## src/rtl/fpga_io_bank_ctrl.sv

```systemverilog
// Fabric-side controller for a bank of pad cells: registered, isolation-gated output path
// and a synchronised, turnaround-blanked, glitch-filtered input path with sticky edge flags.
module fpga_io_bank_ctrl #(
  parameter int WIDTH  = 8,
  parameter int FILT_W = 4
) (
  input  logic              clk,
  input  logic              reset,
  input  logic              io_isol_n,
  input  logic [WIDTH-1:0]  fab_out,
  input  logic [WIDTH-1:0]  fab_dir,
  output logic [WIDTH-1:0]  fpga_out,
  output logic [WIDTH-1:0]  fpga_dir,
  input  logic [WIDTH-1:0]  fpga_in,
  input  logic [FILT_W-1:0] filt_len,
  output logic [WIDTH-1:0]  fab_in,
  output logic [WIDTH-1:0]  rise_evt,
  output logic [WIDTH-1:0]  fall_evt,
  input  logic [WIDTH-1:0]  evt_clr
);

  logic              iso_meta_q, iso_meta_d;
  logic              iso_ok_q, iso_ok_d;
  logic [WIDTH-1:0]  in_meta_q, in_meta_d;
  logic [WIDTH-1:0]  sync_q, sync_d;
  logic [WIDTH-1:0]  fpga_out_q, fpga_out_d;
  logic [WIDTH-1:0]  fpga_dir_q, fpga_dir_d;
  logic [WIDTH-1:0]  fab_in_q, fab_in_d;
  logic [WIDTH-1:0]  rise_q, rise_d;
  logic [WIDTH-1:0]  fall_q, fall_d;
  logic [FILT_W-1:0] cnt_q [WIDTH];
  logic [FILT_W-1:0] cnt_d [WIDTH];
  logic [1:0]        blank_q [WIDTH];
  logic [1:0]        blank_d [WIDTH];
  logic [WIDTH-1:0]  filt_en;
  logic [FILT_W-1:0] filt_lim;

  always_comb begin
    iso_meta_d = io_isol_n;
    iso_ok_d   = iso_meta_q;
    in_meta_d  = fpga_in;
    sync_d     = in_meta_q;
    fpga_out_d = iso_ok_q ? fab_out : '0;
    fpga_dir_d = iso_ok_q ? fab_dir : '0;
    // A zero filter length behaves like length one: accept on the first differing edge.
    filt_lim   = (filt_len == '0) ? '0 : filt_len - FILT_W'(1);
    fab_in_d   = fab_in_q;
    rise_d     = rise_q & ~evt_clr;
    fall_d     = fall_q & ~evt_clr;
    filt_en    = '0;
    for (int i = 0; i < WIDTH; i++) begin
      cnt_d[i]   = cnt_q[i];
      blank_d[i] = blank_q[i];
      if (fpga_dir_q[i]) begin
        blank_d[i] = 2'd2;
      end else if (blank_q[i] != 2'd0) begin
        blank_d[i] = blank_q[i] - 2'd1;
      end
      filt_en[i] = !fpga_dir_q[i] && (blank_q[i] == 2'd0) && iso_ok_q;
      if (!filt_en[i] || (sync_q[i] == fab_in_q[i])) begin
        cnt_d[i] = '0;
      end else if (cnt_q[i] == filt_lim) begin
        cnt_d[i]    = '0;
        fab_in_d[i] = sync_q[i];
        if (sync_q[i]) begin
          rise_d[i] = 1'b1;
        end else begin
          fall_d[i] = 1'b1;
        end
      end else begin
        cnt_d[i] = cnt_q[i] + FILT_W'(1);
      end
    end
  end

  always_ff @(posedge clk or posedge reset) begin
    if (reset) begin
      iso_meta_q <= 1'b0;
      iso_ok_q   <= 1'b0;
      in_meta_q  <= '0;
      sync_q     <= '0;
      fpga_out_q <= '0;
      fpga_dir_q <= '0;
      fab_in_q   <= '0;
      rise_q     <= '0;
      fall_q     <= '0;
      for (int i = 0; i < WIDTH; i++) begin
        cnt_q[i]   <= '0;
        blank_q[i] <= '0;
      end
    end else begin
      iso_meta_q <= iso_meta_d;
      iso_ok_q   <= iso_ok_d;
      in_meta_q  <= in_meta_d;
      sync_q     <= sync_d;
      fpga_out_q <= fpga_out_d;
      fpga_dir_q <= fpga_dir_d;
      fab_in_q   <= fab_in_d;
      rise_q     <= rise_d;
      fall_q     <= fall_d;
      for (int i = 0; i < WIDTH; i++) begin
        cnt_q[i]   <= cnt_d[i];
        blank_q[i] <= blank_d[i];
      end
    end
  end

  assign fpga_out = fpga_out_q;
  assign fpga_dir = fpga_dir_q;
  assign fab_in   = fab_in_q;
  assign rise_evt = rise_q;
  assign fall_evt = fall_q;

endmodule

```

## config.mk

```make
export PLATFORM = asap7
export DESIGN_NAME = fpga_io_bank_ctrl
export DESIGN_NICKNAME = d
export VERILOG_FILES = /design/src/rtl/fpga_io_bank_ctrl.sv
export SDC_FILE = /design/constraint.sdc
export NUM_CORES = 1
export LEC_CHECK = 0
export ABC_AREA = 1
export BUFFER_PORTS_ARGS = -buffer_cell BUFx2_ASAP7_75t_R
export CELL_PAD_IN_SITES_DETAIL_PLACEMENT = 1
export CELL_PAD_IN_SITES_GLOBAL_PLACEMENT = 2
export CORE_ASPECT_RATIO = 1.5
export CORE_MARGIN = 1
export CORE_UTILIZATION = 30
export CORNER = TC
export CTS_BUF_LIST = BUFx4_ASAP7_75t_R BUFx8_ASAP7_75t_R BUFx16f_ASAP7_75t_R
export DETAILED_ROUTE_END_ITERATION = 8
export PLACE_DENSITY = 0.64
export SYNTH_ARGS = -nofsm -noshare
export SYNTH_HDL_FRONTEND = slang
export SYNTH_SLANG_ARGS = --single-unit
export TNS_END_PERCENT = 100
```

## constraint.sdc

```tcl
# times in ps, capacitances in fF
create_clock -name clk -period 304 [get_ports clk]
set_clock_uncertainty 5 [all_clocks]
set_input_delay 15.2 -clock clk [delete_from_list [all_inputs] [get_ports clk]]
set_output_delay 15.2 -clock clk [all_outputs]
set_load 2 [all_outputs]
```

==> flow_summary_export.csv, run 1 <==
group,metric,value,unit
route,drtPass1Iterations,3,
floorplanning,io_pins,79,
global_route,grt_overflow,0,
floorplanning,core-area,281,µm²
logic_synthesis,synth_compound_area_share,10.6,%
pwr,irDropWorstVdd,0.00213,V
finish,diodes,0,
route,postRouteAntennaNets,0,
timing,finalHoldViolations,0,
logic_synthesis,synthDistinctLibCells,23,
finish,area_growth,30.8,%
logic_synthesis,synth_comb_area_leader,"simple AND/OR/NAND/NOR gates",
logic_synthesis,synth.avg_cell_area,0.149,µm²
global_route,grt_pass1_vias,5933,
timing,tightest_slew,166,ps
worst_setup_path,rrSetupSlack,60,ps
finish,layout.cells.non_filler,1061,
timing,fin_tns_setup,0,ps
placed_design,placed_cells,910,
worst_setup_path,cp_common_cell,"INVx1",
worst_setup_path,slowest_delay,60,ps
finish,drive_above_1_share,36.3,%
placed_design,dpl.hpwl,1210,µm
worst_setup_path,crit_path_start_kind,"flop",
clock_tree,clock_latency,70,ps
logic_synthesis,yosysTopAreaCellShare,47.0,%
logic_synthesis,synth_xor_area_share,10.9,%
pwr,seqPwrFrac,40.4,%
clock_tree,clk_path_buf_depth,2,
logic_synthesis,yosys.area.top_type,"DFFASRHQNx1",
route,via_per_inst,5.28,
pwr,powerDensity,7140,nW/µm²
timing,slew_headroom,48.2,%
worst_setup_path,crit_slowest_cell,"DFFASRHQNx1",
hold_path,hold_class,"in2reg",
timing,timing.fmax,4100,MHz
worst_setup_path,cp.arrival,305,ps
global_route,grt_max_degree,34,
logic_synthesis,syn-cell-area,85.4,µm²
route,wl_per_cell,1.64,µm
worst_setup_path,cp_top_family,"buffers and inverters",
clock_tree,cts.clk_slew.worst_paths,32,ps
worst_setup_path,cp_num_buf_inv,3,
clock_tree,ctsResizeCount,0,
logic_synthesis,yosysWarnings,1,
logic_synthesis,synthSimpleGateAreaFrac,24.1,%
pwr,combPwrFrac,31.0,%
pwr,clockPowerShare,28.6,%
logic_synthesis,async_flop_share,100,%
worst_setup_path,crit_chain,"INVx1 -> BUFx6f -> AND3x1 -> INVx1 -> OAI21x1 -> NAND2x2",
worst_setup_path,cp-end-kind,"flop",
floorplanning,dieArea,358,µm²
placed_design,globalplace.congestion,0.528,
floorplanning,fp.dieH,22.7,µm
timing,maxSlewViolCount,0,
global_route,grtUsageTotal,6.31,%
timing,fin_crit_sh,80.3,%
logic_synthesis,ys_top_cells_by_area,"DFFASRHQNx1 (47%), NAND2x1 (7.2%), INVx1 (6.0%)",
floorplanning,start_util,30.4,%
timing,rsz0062_at_grt,"false",
floorplanning,fp.dieW,15.8,µm
clock_tree,cts_root_buf,"BUFx4",
logic_synthesis,yosys_register_bits,106,
flow_run,maxCapViolCount,0,
logic_synthesis,synth_cells,575,
worst_setup_path,worstPathMaxFanout,21,
finish,fillers,1770,
clock_tree,clkSinkCount,106,
route,drc,0,
pwr,switching_share,37.9,%
global_route,grt_pass1_wl,2830,µm
pwr,cellLeakagePower,71.2,nW
placed_design,io_buffers,78,
route,vias,5600,
pwr,p_sw,0.000302,W
route,first_iter_violations,58,
finish,nets,943,
clock_tree,cts_tree,"built",
pwr,finalPower,0.000798,W
run_status,status,"finished clean",
pwr,p_int,0.000495,W
logic_synthesis,synth.most_common_cell,"INVx1",
clock_tree,cts_max_level,3,
logic_synthesis,synthTopCellsByCount,"INVx1 (118), DFFASRHQNx1 (106), NAND2x1 (70), NOR2x1 (56), OAI21x1 (43)",
timing,setup-violations-final,0,
floorplanning,num_rows,76,
logic_synthesis,ys.flop_type,"DFFASRHQNx1",
worst_setup_path,required,365,ps
logic_synthesis,synth_fa_ha_area_share,0,%
clock_tree,cts_buffers,9,
worst_setup_path,path_class,"reg2reg",
route,drt_wl_total,1740,µm
timing,period_needed,244,ps
logic_synthesis,synth-seq-area-share,47.0,%
[layout make-up]
type,count,area [µm²],area share [%]
Sequential cell,106,40.2,36.0
Multi-Input combinational cell,342,39.0,34.9
Timing Repair Buffer,221,16.4,14.7
Inverter,118,5.19,4.65
Tie cell,106,4.64,4.15
Tap cell,152,4.43,3.97
Clock buffer,11,1.27,1.14
Clock inverter,5,0.642,0.574
[kinds of logic (layout without fill, tap and decap cells)]
group	Yosys count	count (layout)
simple gates	207	207
buf+inv	126	355
flops	106	106
compound gates	78	78
xor+xnor	57	57
other cells	1	106
[worst register-to-register path, delay by kind of cell, from the launching register on]
family / cells / stage delay, ps
buffers and inverters: 3 / 78
AND/OR/NAND/NOR: 2 / 78
flip-flops: 1 / 60
AO/OA/AOI/OAI: 1 / 21
[layer usage]
metal,routed length (µm),GRT usage (%),vias to the layer above
M7,0,0,-
M6,0,0,0
M5,53,2.13,0
M4,76,1.62,45
M3,961,14.4,138
M2,649,12.3,3162
M1,-,-,2255
[registers in the layout, indices dropped and copies added, names as in the netlist, 8 cells and up]
| name | flops |
|---|---|
| fall_evt | 8 |
| fpga_dir | 8 |
| sync_q | 8 |
| blank_q | 16 |
| rise_evt | 8 |
| fpga_out | 8 |
| fab_in | 8 |
| cnt_q | 32 |
| in_meta_q | 8 |
[cell usage in the layout, fill, tap and decap left out, types with 3 or more instances in the layout]
| cell | Yosys | final |
|---|---|---|
| XNOR2x2 | 31 | 31 |
| AND2x2 | 16 | 16 |
| OAI21x1 | 43 | 43 |
| BUFx4 | 0 | 9 |
| NOR2x2 | 10 | 10 |
| XOR2x2 | 16 | 16 |
| TIEHIx1 | 1 | 106 |
| NAND2x2 | 14 | 14 |
| INVx3 | 0 | 3 |
| AOI21x1 | 35 | 35 |
| BUFx6f | 4 | 3 |
| BUFx3 | 1 | 5 |
| NAND3x2 | 3 | 3 |
| AND3x1 | 30 | 30 |
| INVx1 | 118 | 117 |
| NAND3x1 | 5 | 5 |
| NAND2x1 | 70 | 70 |
| NOR2x1 | 56 | 56 |
| DFFASRHQNx1 | 106 | 106 |
| BUFx2 | 2 | 213 |
| XOR2x1 | 8 | 8 |
[path summary, 6_finish.rpt]
path	from	end	cells past startpoint
setup reg to reg	iso_ok_q	fab_in[0]	6
max in group asynchronous	reset	iso_ok_q	6
hold reg to reg	in_meta_q[4]	sync_q[4]	1
min in group asynchronous	reset	cnt_q[24]	6
hold / removal	evt_clr[0]	fall_evt[0]	7
setup / recovery	iso_ok_q	fab_in[0]	6
[stage by stage]
step	utilization, %	instance area [µm²]	setup WS, ps	hold WS (ps)
CTS	39.5	111	56.3	0.00730
finish	39.7	112	60.0	7.54
detailed placement	35.5	100	15.5	15.8
global route	39.7	112	44.3	-0.111
floorplan	-	90.0	1.50	-0.176
global placement	35.5	100	17.9	15.7
[power groups by stage]
stage / logic (W) / registers [W] / clock network, W
after floorplan: 0.000181 / 0.000329 / 0
after global placement: 0.000218 / 0.000331 / 0
after detailed placement: 0.000221 / 0.000332 / 0
after CTS: 0.000249 / 0.000323 / 0.000238
after global routing: 0.000263 / 0.000324 / 0.000250
final: 0.000247 / 0.000322 / 0.000228
[what timing repair did]
item | 4_1_cts | 5_1_grt
hold buffers | 129 | 6
setup buffers | 0 | 0
endpoints found under the hold margin | 74 | 6
Note: power is estimated with default switching activity, not from simulation.
==> inputs of run 2 (changes only) <==
- ABC_AREA: 1 -> 0
- clock period: 304 -> 220 ps (I/O delays scaled with it)
==> flow_summary_export.csv, run 2 <==
group,metric,value,unit
pwr,seqPwrFrac,40.7,%
timing,period_needed,257,ps
logic_synthesis,synthDistinctLibCells,33,
timing,layout_setup_ws,-37.1,ps
finish,final_cell_mix,"BUFx2 (220), DFFASRHQNx1 (106), TIEHIx1 (106), INVx1 (96), BUFx3 (95)",
timing,tightest_slew,153,ps
floorplanning,fp.dieW,15.1,µm
logic_synthesis,synth_cells,519,
finish,largest_reg_flops,32,
clock_tree,clock_latency,69,ps
placed_design,io_buffers,78,
logic_synthesis,synth_xor_area_share,7.27,%
route,drtPass1Iterations,3,
floorplanning,fp.dieH,21.6,µm
floorplanning,num_rows,72,
finish,nets,982,
clock_tree,cts_root_buf,"BUFx4",
clock_tree,cts.clk_slew.worst_paths,31,ps
timing,fin_crit_sh,117,%
finish,diodes,0,
pwr,clockPowerShare,24.9,%
timing,fin_tns_setup,-1182,ps
run_status,violations,"negative setup slack",
clock_tree,cts_tree,"built",
clock_tree,cts_max_level,3,
worst_setup_path,cp-end-kind,"flop",
flow_run,maxCapViolCount,0,
pwr,cellLeakagePower,85.6,nW
global_route,grt_overflow,0,
floorplanning,dieArea,327,µm²
logic_synthesis,synth.avg_cell_area,0.149,µm²
route,drt_wl_total,1840,µm
run_status,status,"complete, but fails checks",
route,route.m3.wl,1070,µm
placed_design,globalplace.congestion,0.537,
pwr,combPwrFrac,34.5,%
logic_synthesis,ys.flop_type,"DFFASRHQNx1",
logic_synthesis,yosys.area.top_type,"DFFASRHQNx1",
logic_synthesis,yosys_register_bits,106,
finish,layout.cells.non_filler,1091,
pwr,p_int,0.000755,W
logic_synthesis,async_flop_share,100,%
logic_synthesis,synth_comb_area_leader,"simple AND/OR/NAND/NOR gates",
finish,drive_above_1_share,47.2,%
route,wl_per_cell,1.68,µm
timing,maxSlewViolCount,0,
clock_tree,clk_path_buf_depth,2,
floorplanning,start_util,30.4,%
pwr,switching_share,34.6,%
global_route,grtUsageTotal,7.20,%
route,first_iter_violations,60,
finish,top_register,"cnt_q",
timing,slew_headroom,52.3,%
global_route,grt_pass1_vias,6410,
logic_synthesis,synthSimpleGateAreaFrac,18.0,%
route,drc,0,
worst_setup_path,cp.arrival,303,ps
pwr,powerDensity,10200,nW/µm²
logic_synthesis,synth_fa_ha_area_share,0,%
hold_path,hold_class,"in2reg",
worst_setup_path,rrSetupSlack,-37,ps
worst_setup_path,crit_path_start_kind,"flop",
floorplanning,io_pins,79,
finish,area_growth,46.5,%
route,wl_m2,611,µm
finish,largestRegisters,"cnt_q (32), blank_q (16)",
logic_synthesis,syn-cell-area,77.2,µm²
timing,rsz0062_at_grt,"true",
global_route,grt_pass1_wl,2970,µm
logic_synthesis,yosysTopAreaCellShare,52.0,%
route,via_per_inst,5.51,
logic_synthesis,synth_compound_area_share,14.1,%
pwr,irDropWorstVdd,0.00316,V
logic_synthesis,ys_top_cells_by_area,"DFFASRHQNx1 (52%), INVx1 (6.0%), XOR2x2 (3.7%)",
clock_tree,cts_buffers,9,
logic_synthesis,synth-seq-area-share,52.0,%
timing,finalHoldViolations,0,
finish,mostFrequentLayoutCell,"BUFx2",
finish,fillers,1716,
global_route,grt_max_degree,107,
worst_setup_path,path_class,"reg2reg",
timing,setup-violations-final,56,
worst_setup_path,worstPathMaxFanout,6,
logic_synthesis,synthTopCellsByCount,"DFFASRHQNx1 (106), INVx1 (106), AND3x1 (32), AND2x2 (29), AO21x1 (28)",
worst_setup_path,required,266,ps
pwr,p_sw,0.000400,W
placed_design,dpl.hpwl,1250,µm
route,dr_wl_m4,88,µm
clock_tree,clkSinkCount,106,
timing,timing.fmax,3890,MHz
route,postRouteAntennaNets,0,
logic_synthesis,yosysWarnings,1,
placed_design,placed_cells,907,
route,vias,6007,
floorplanning,core-area,254,µm²
==> run 2: worst max-delay path, cell delays in order, from the launching register on <==
cell         delay, ps
DFFASRHQNx1         75
BUFx3               30
INVx2                7
AND4x1              28
OAI21x1             10
AO22x2              36
OR3x1               37
OAI21x1             10
==> run 2: worst paths after layout <==
| kind | startpoint | to | depth (start not counted) |
|---|---|---|---|
| max reg2reg | cnt_q[2] | fall_evt[7] | 7 |
| max | cnt_q[2] | fall_evt[7] | 7 |
| min | evt_clr[4] | fall_evt[4] | 6 |
| max in group asynchronous | reset | blank_q[11] | 6 |
| min reg2reg | in_meta_q[0] | sync_q[0] | 1 |
| min in group asynchronous | reset | in_meta_q[6] | 6 |
==> run 2: power by group through the flow <==
stage	registers (W)	logic [W]	clock network (W)
2_1_floorplan	0.000476	0.000240	0
3_3_place_gp	0.000482	0.000334	0
3_5_place_dp	0.000484	0.000339	0
4_1_cts	0.000471	0.000392	0.000298
5_1_grt	0.000473	0.000420	0.000313
6_report	0.000470	0.000398	0.000287
==> run 2: stage by stage <==
step / area (µm²) / setup slack (ps) / hold WS [ps] / total power (W) / util (%)
3_5_place_dp: 98.0 / -60.6 / 11.5 / 0.000822 / 38.6
2_1_floorplan: 82.3 / -35.3 / -4.38 / 0.000716 / -
5_1_grt: 113 / -42.9 / 0.150 / 0.00121 / 44.5
4_1_cts: 112 / -36.9 / 0.120 / 0.00116 / 44.2
6_report: 113 / -37.1 / 5.27 / 0.00116 / 44.5
3_3_place_gp: 98.0 / -58.2 / 11.4 / 0.000817 / 38.6
==> run 2: timing repair <==
action,CTS,global route
endpoints found under the setup margin,56,71
hold buffers,145,0
pin swaps,46,20
endpoints found under the hold margin,147,0
resized for setup,10,10
setup buffers,16,8
==> run 2: cell families (layout without fill, tap and decap cells) <==
logic type	Yosys count	after routing
other cells	1	106
xor+xnor	35	35
flops	106	106
simple gates	151	151
compound gates	96	96
buf+inv	130	453
==> run 2: area by class of cell <==
class | count | area, µm² | share of cell area, %
Timing Repair Buffer | 332 | 26.9 | 23.7
Clock inverter | 4 | 0.539 | 0.477
Sequential cell | 106 | 40.2 | 35.5
Tie cell | 106 | 4.64 | 4.10
Multi-Input combinational cell | 282 | 30.8 | 27.2
Tap cell | 144 | 4.20 | 3.71
Clock buffer | 11 | 1.12 | 0.992
Inverter | 106 | 4.80 | 4.24
==> run 2: metal layers <==
layer	up-vias	global-route usage [%]	part of all wire, %
M6	0	0	0
M5	0	2.07	3.4
M2	3363	12.3	33
M3	162	17.8	58
M4	57	2.29	4.8
M1	2425	-	-
M7	-	0	0
==> inputs of run 3 (changes only) <==
- CTS_BUF_LIST: BUFx4_ASAP7_75t_R BUFx8_ASAP7_75t_R BUFx16f_ASAP7_75t_R -> not set
- MAX_ROUTING_LAYER: not set -> M5
- TNS_END_PERCENT: 100 -> 20
==> flow_summary_export.csv, run 3 (synthesis results as in run 2) <==
group,metric,value,unit
run_status,status,"complete, but fails checks",
run_status,violations,"negative setup slack",
finish,largestRegisters,"cnt_q (32), blank_q (16)",
global_route,grtUsageTotal,9.58,%
worst_setup_path,path_class,"reg2reg",
floorplanning,io_pins,79,
route,vias,6019,
clock_tree,clkSinkCount,106,
worst_setup_path,cp.arrival,304,ps
finish,fillers,1718,
global_route,grt_pass1_wl,3030,µm
timing,maxSlewViolCount,0,
route,wl_per_cell,1.71,µm
floorplanning,fp.dieW,15.1,µm
finish,drive_above_1_share,47.0,%
pwr,cellLeakagePower,84.5,nW
worst_setup_path,worstPathMaxFanout,4,
flow_run,maxCapViolCount,0,
route,via_per_inst,5.52,
timing,period_needed,259,ps
floorplanning,core-area,254,µm²
floorplanning,fp.dieH,21.6,µm
finish,top_register,"cnt_q",
placed_design,dpl.hpwl,1320,µm
route,drtPass1Iterations,4,
finish,nets,981,
timing,fin_crit_sh,118,%
floorplanning,dieArea,327,µm²
finish,mostFrequentLayoutCell,"BUFx2",
hold_path,hold_class,"in2reg",
route,postRouteAntennaNets,0,
pwr,powerDensity,10500,nW/µm²
worst_setup_path,crit_path_start_kind,"flop",
timing,setup-violations-final,54,
timing,fin_tns_setup,-1289,ps
placed_design,io_buffers,78,
placed_design,placed_cells,909,
route,drc,0,
worst_setup_path,required,265,ps
timing,tightest_slew,116,ps
clock_tree,cts_buffers,9,
clock_tree,cts_root_buf,"BUFx4",
clock_tree,cts.clk_slew.worst_paths,30,ps
finish,final_cell_mix,"BUFx2 (221), DFFASRHQNx1 (106), TIEHIx1 (106), BUFx3 (98), INVx1 (97)",
finish,layout.cells.non_filler,1091,
timing,timing.fmax,3860,MHz
timing,finalHoldViolations,0,
clock_tree,cts_tree,"built",
timing,slew_headroom,63.7,%
route,drt_wl_total,1860,µm
global_route,grt_overflow,0,
placed_design,globalplace.congestion,0.591,
pwr,irDropWorstVdd,0.00292,V
worst_setup_path,cp-end-kind,"flop",
finish,diodes,0,
timing,layout_setup_ws,-39.0,ps
global_route,grt_max_degree,26,
clock_tree,clk_path_buf_depth,2,
route,first_iter_violations,92,
floorplanning,num_rows,72,
clock_tree,clock_latency,69,ps
global_route,grt_pass1_vias,6401,
finish,largest_reg_flops,32,
timing,rsz0062_at_grt,"true",
clock_tree,cts_max_level,3,
finish,area_growth,46.0,%
floorplanning,start_util,30.4,%
==> run 3: cell types whose count changed in the layout (fill, tap and decap cells not counted), moves of 2 or more <==
| cell | change |
|---|---|
| BUFx3 | +3 |
| BUFx6f | -3 |
| BUFx4 | -2 |
| INVx2 | -2 |
==> run 3: repair_timing <==
| item | 4_1_cts | 5_1_grt |
|---|---|---|
| hold buffers | 149 | 1 |
| hold endpoints to repair | 66 | 1 |
| setup endpoints to repair | 56 | 63 |
| pin swaps | 32 | 24 |
| setup buffers | 11 | 5 |
| gates resized for setup | 8 | 19 |
==> run 3: area by class of cell <==
class	count	area [µm²]	area share [%]
sequential	106	40.2	35.6
inverter	106	4.78	4.24
clock inverter	5	0.437	0.388
tap	144	4.20	3.72
tie	106	4.64	4.11
multi-input combinational	282	30.8	27.3
clock buffer	11	1.30	1.15
timing repair buffer	331	26.4	23.4
==> run 3: stage by stage <==
stage / setup slack (ps) / area (µm²) / hold WS, ps / util [%] / total power (W)
6_report: -39.0 / 113 / 6.45 / 44.4 / 0.00118
5_1_grt: -44.7 / 113 / 1.42 / 44.4 / 0.00124
4_1_cts: -37.4 / 112 / 0.637 / 43.9 / 0.00118
3_5_place_dp: -70.1 / 97.7 / 11.5 / 38.5 / 0.000818
3_3_place_gp: -62.0 / 97.7 / 11.4 / 38.5 / 0.000814
2_1_floorplan: -51.0 / 81.8 / -4.38 / - / 0.000711
==> run 3: layer usage <==
metal	track usage [%]	up-vias	wire, µm
M7	-	-	0
M1	-	2424	-
M5	2.82	0	63
M6	-	0	0
M2	14.0	3370	664
M4	1.57	60	82
M3	17.1	165	1050
==> run 3: worst paths after layout <==
path                               from           end  slack (ps)  depth (start not counted)
hold / removal               evt_clr[3]   fall_evt[3]           6                          6
setup / recovery               cnt_q[2]   fall_evt[7]         -39                          7
hold reg to reg            in_meta_q[6]     sync_q[6]          38                          1
max in group asynchronous         reset     fab_in[3]         134                          6
setup reg to reg               cnt_q[2]   fall_evt[7]         -39                          7
min in group asynchronous         reset  in_meta_q[6]          17                          6
==> run 3: critical path: stages, from the launching register on <==
cell         delay, ps
DFFASRHQNx1         78
BUFx3               31
INVx2                8
AND4x1              29
OAI21x1             11
AO22x2              33
OR3x1               35
OAI21x1             10
==> run 3: power by group <==
part	switching, W	internal (W)	leakage [nW]	total (W)
logic	0.000179	0.000218	65.7	0.000397
clock network	0.000195	0.000120	2.13	0.000315
registers	0.0000329	0.000438	16.7	0.000471
total	0.000407	0.000776	84.5	0.00118
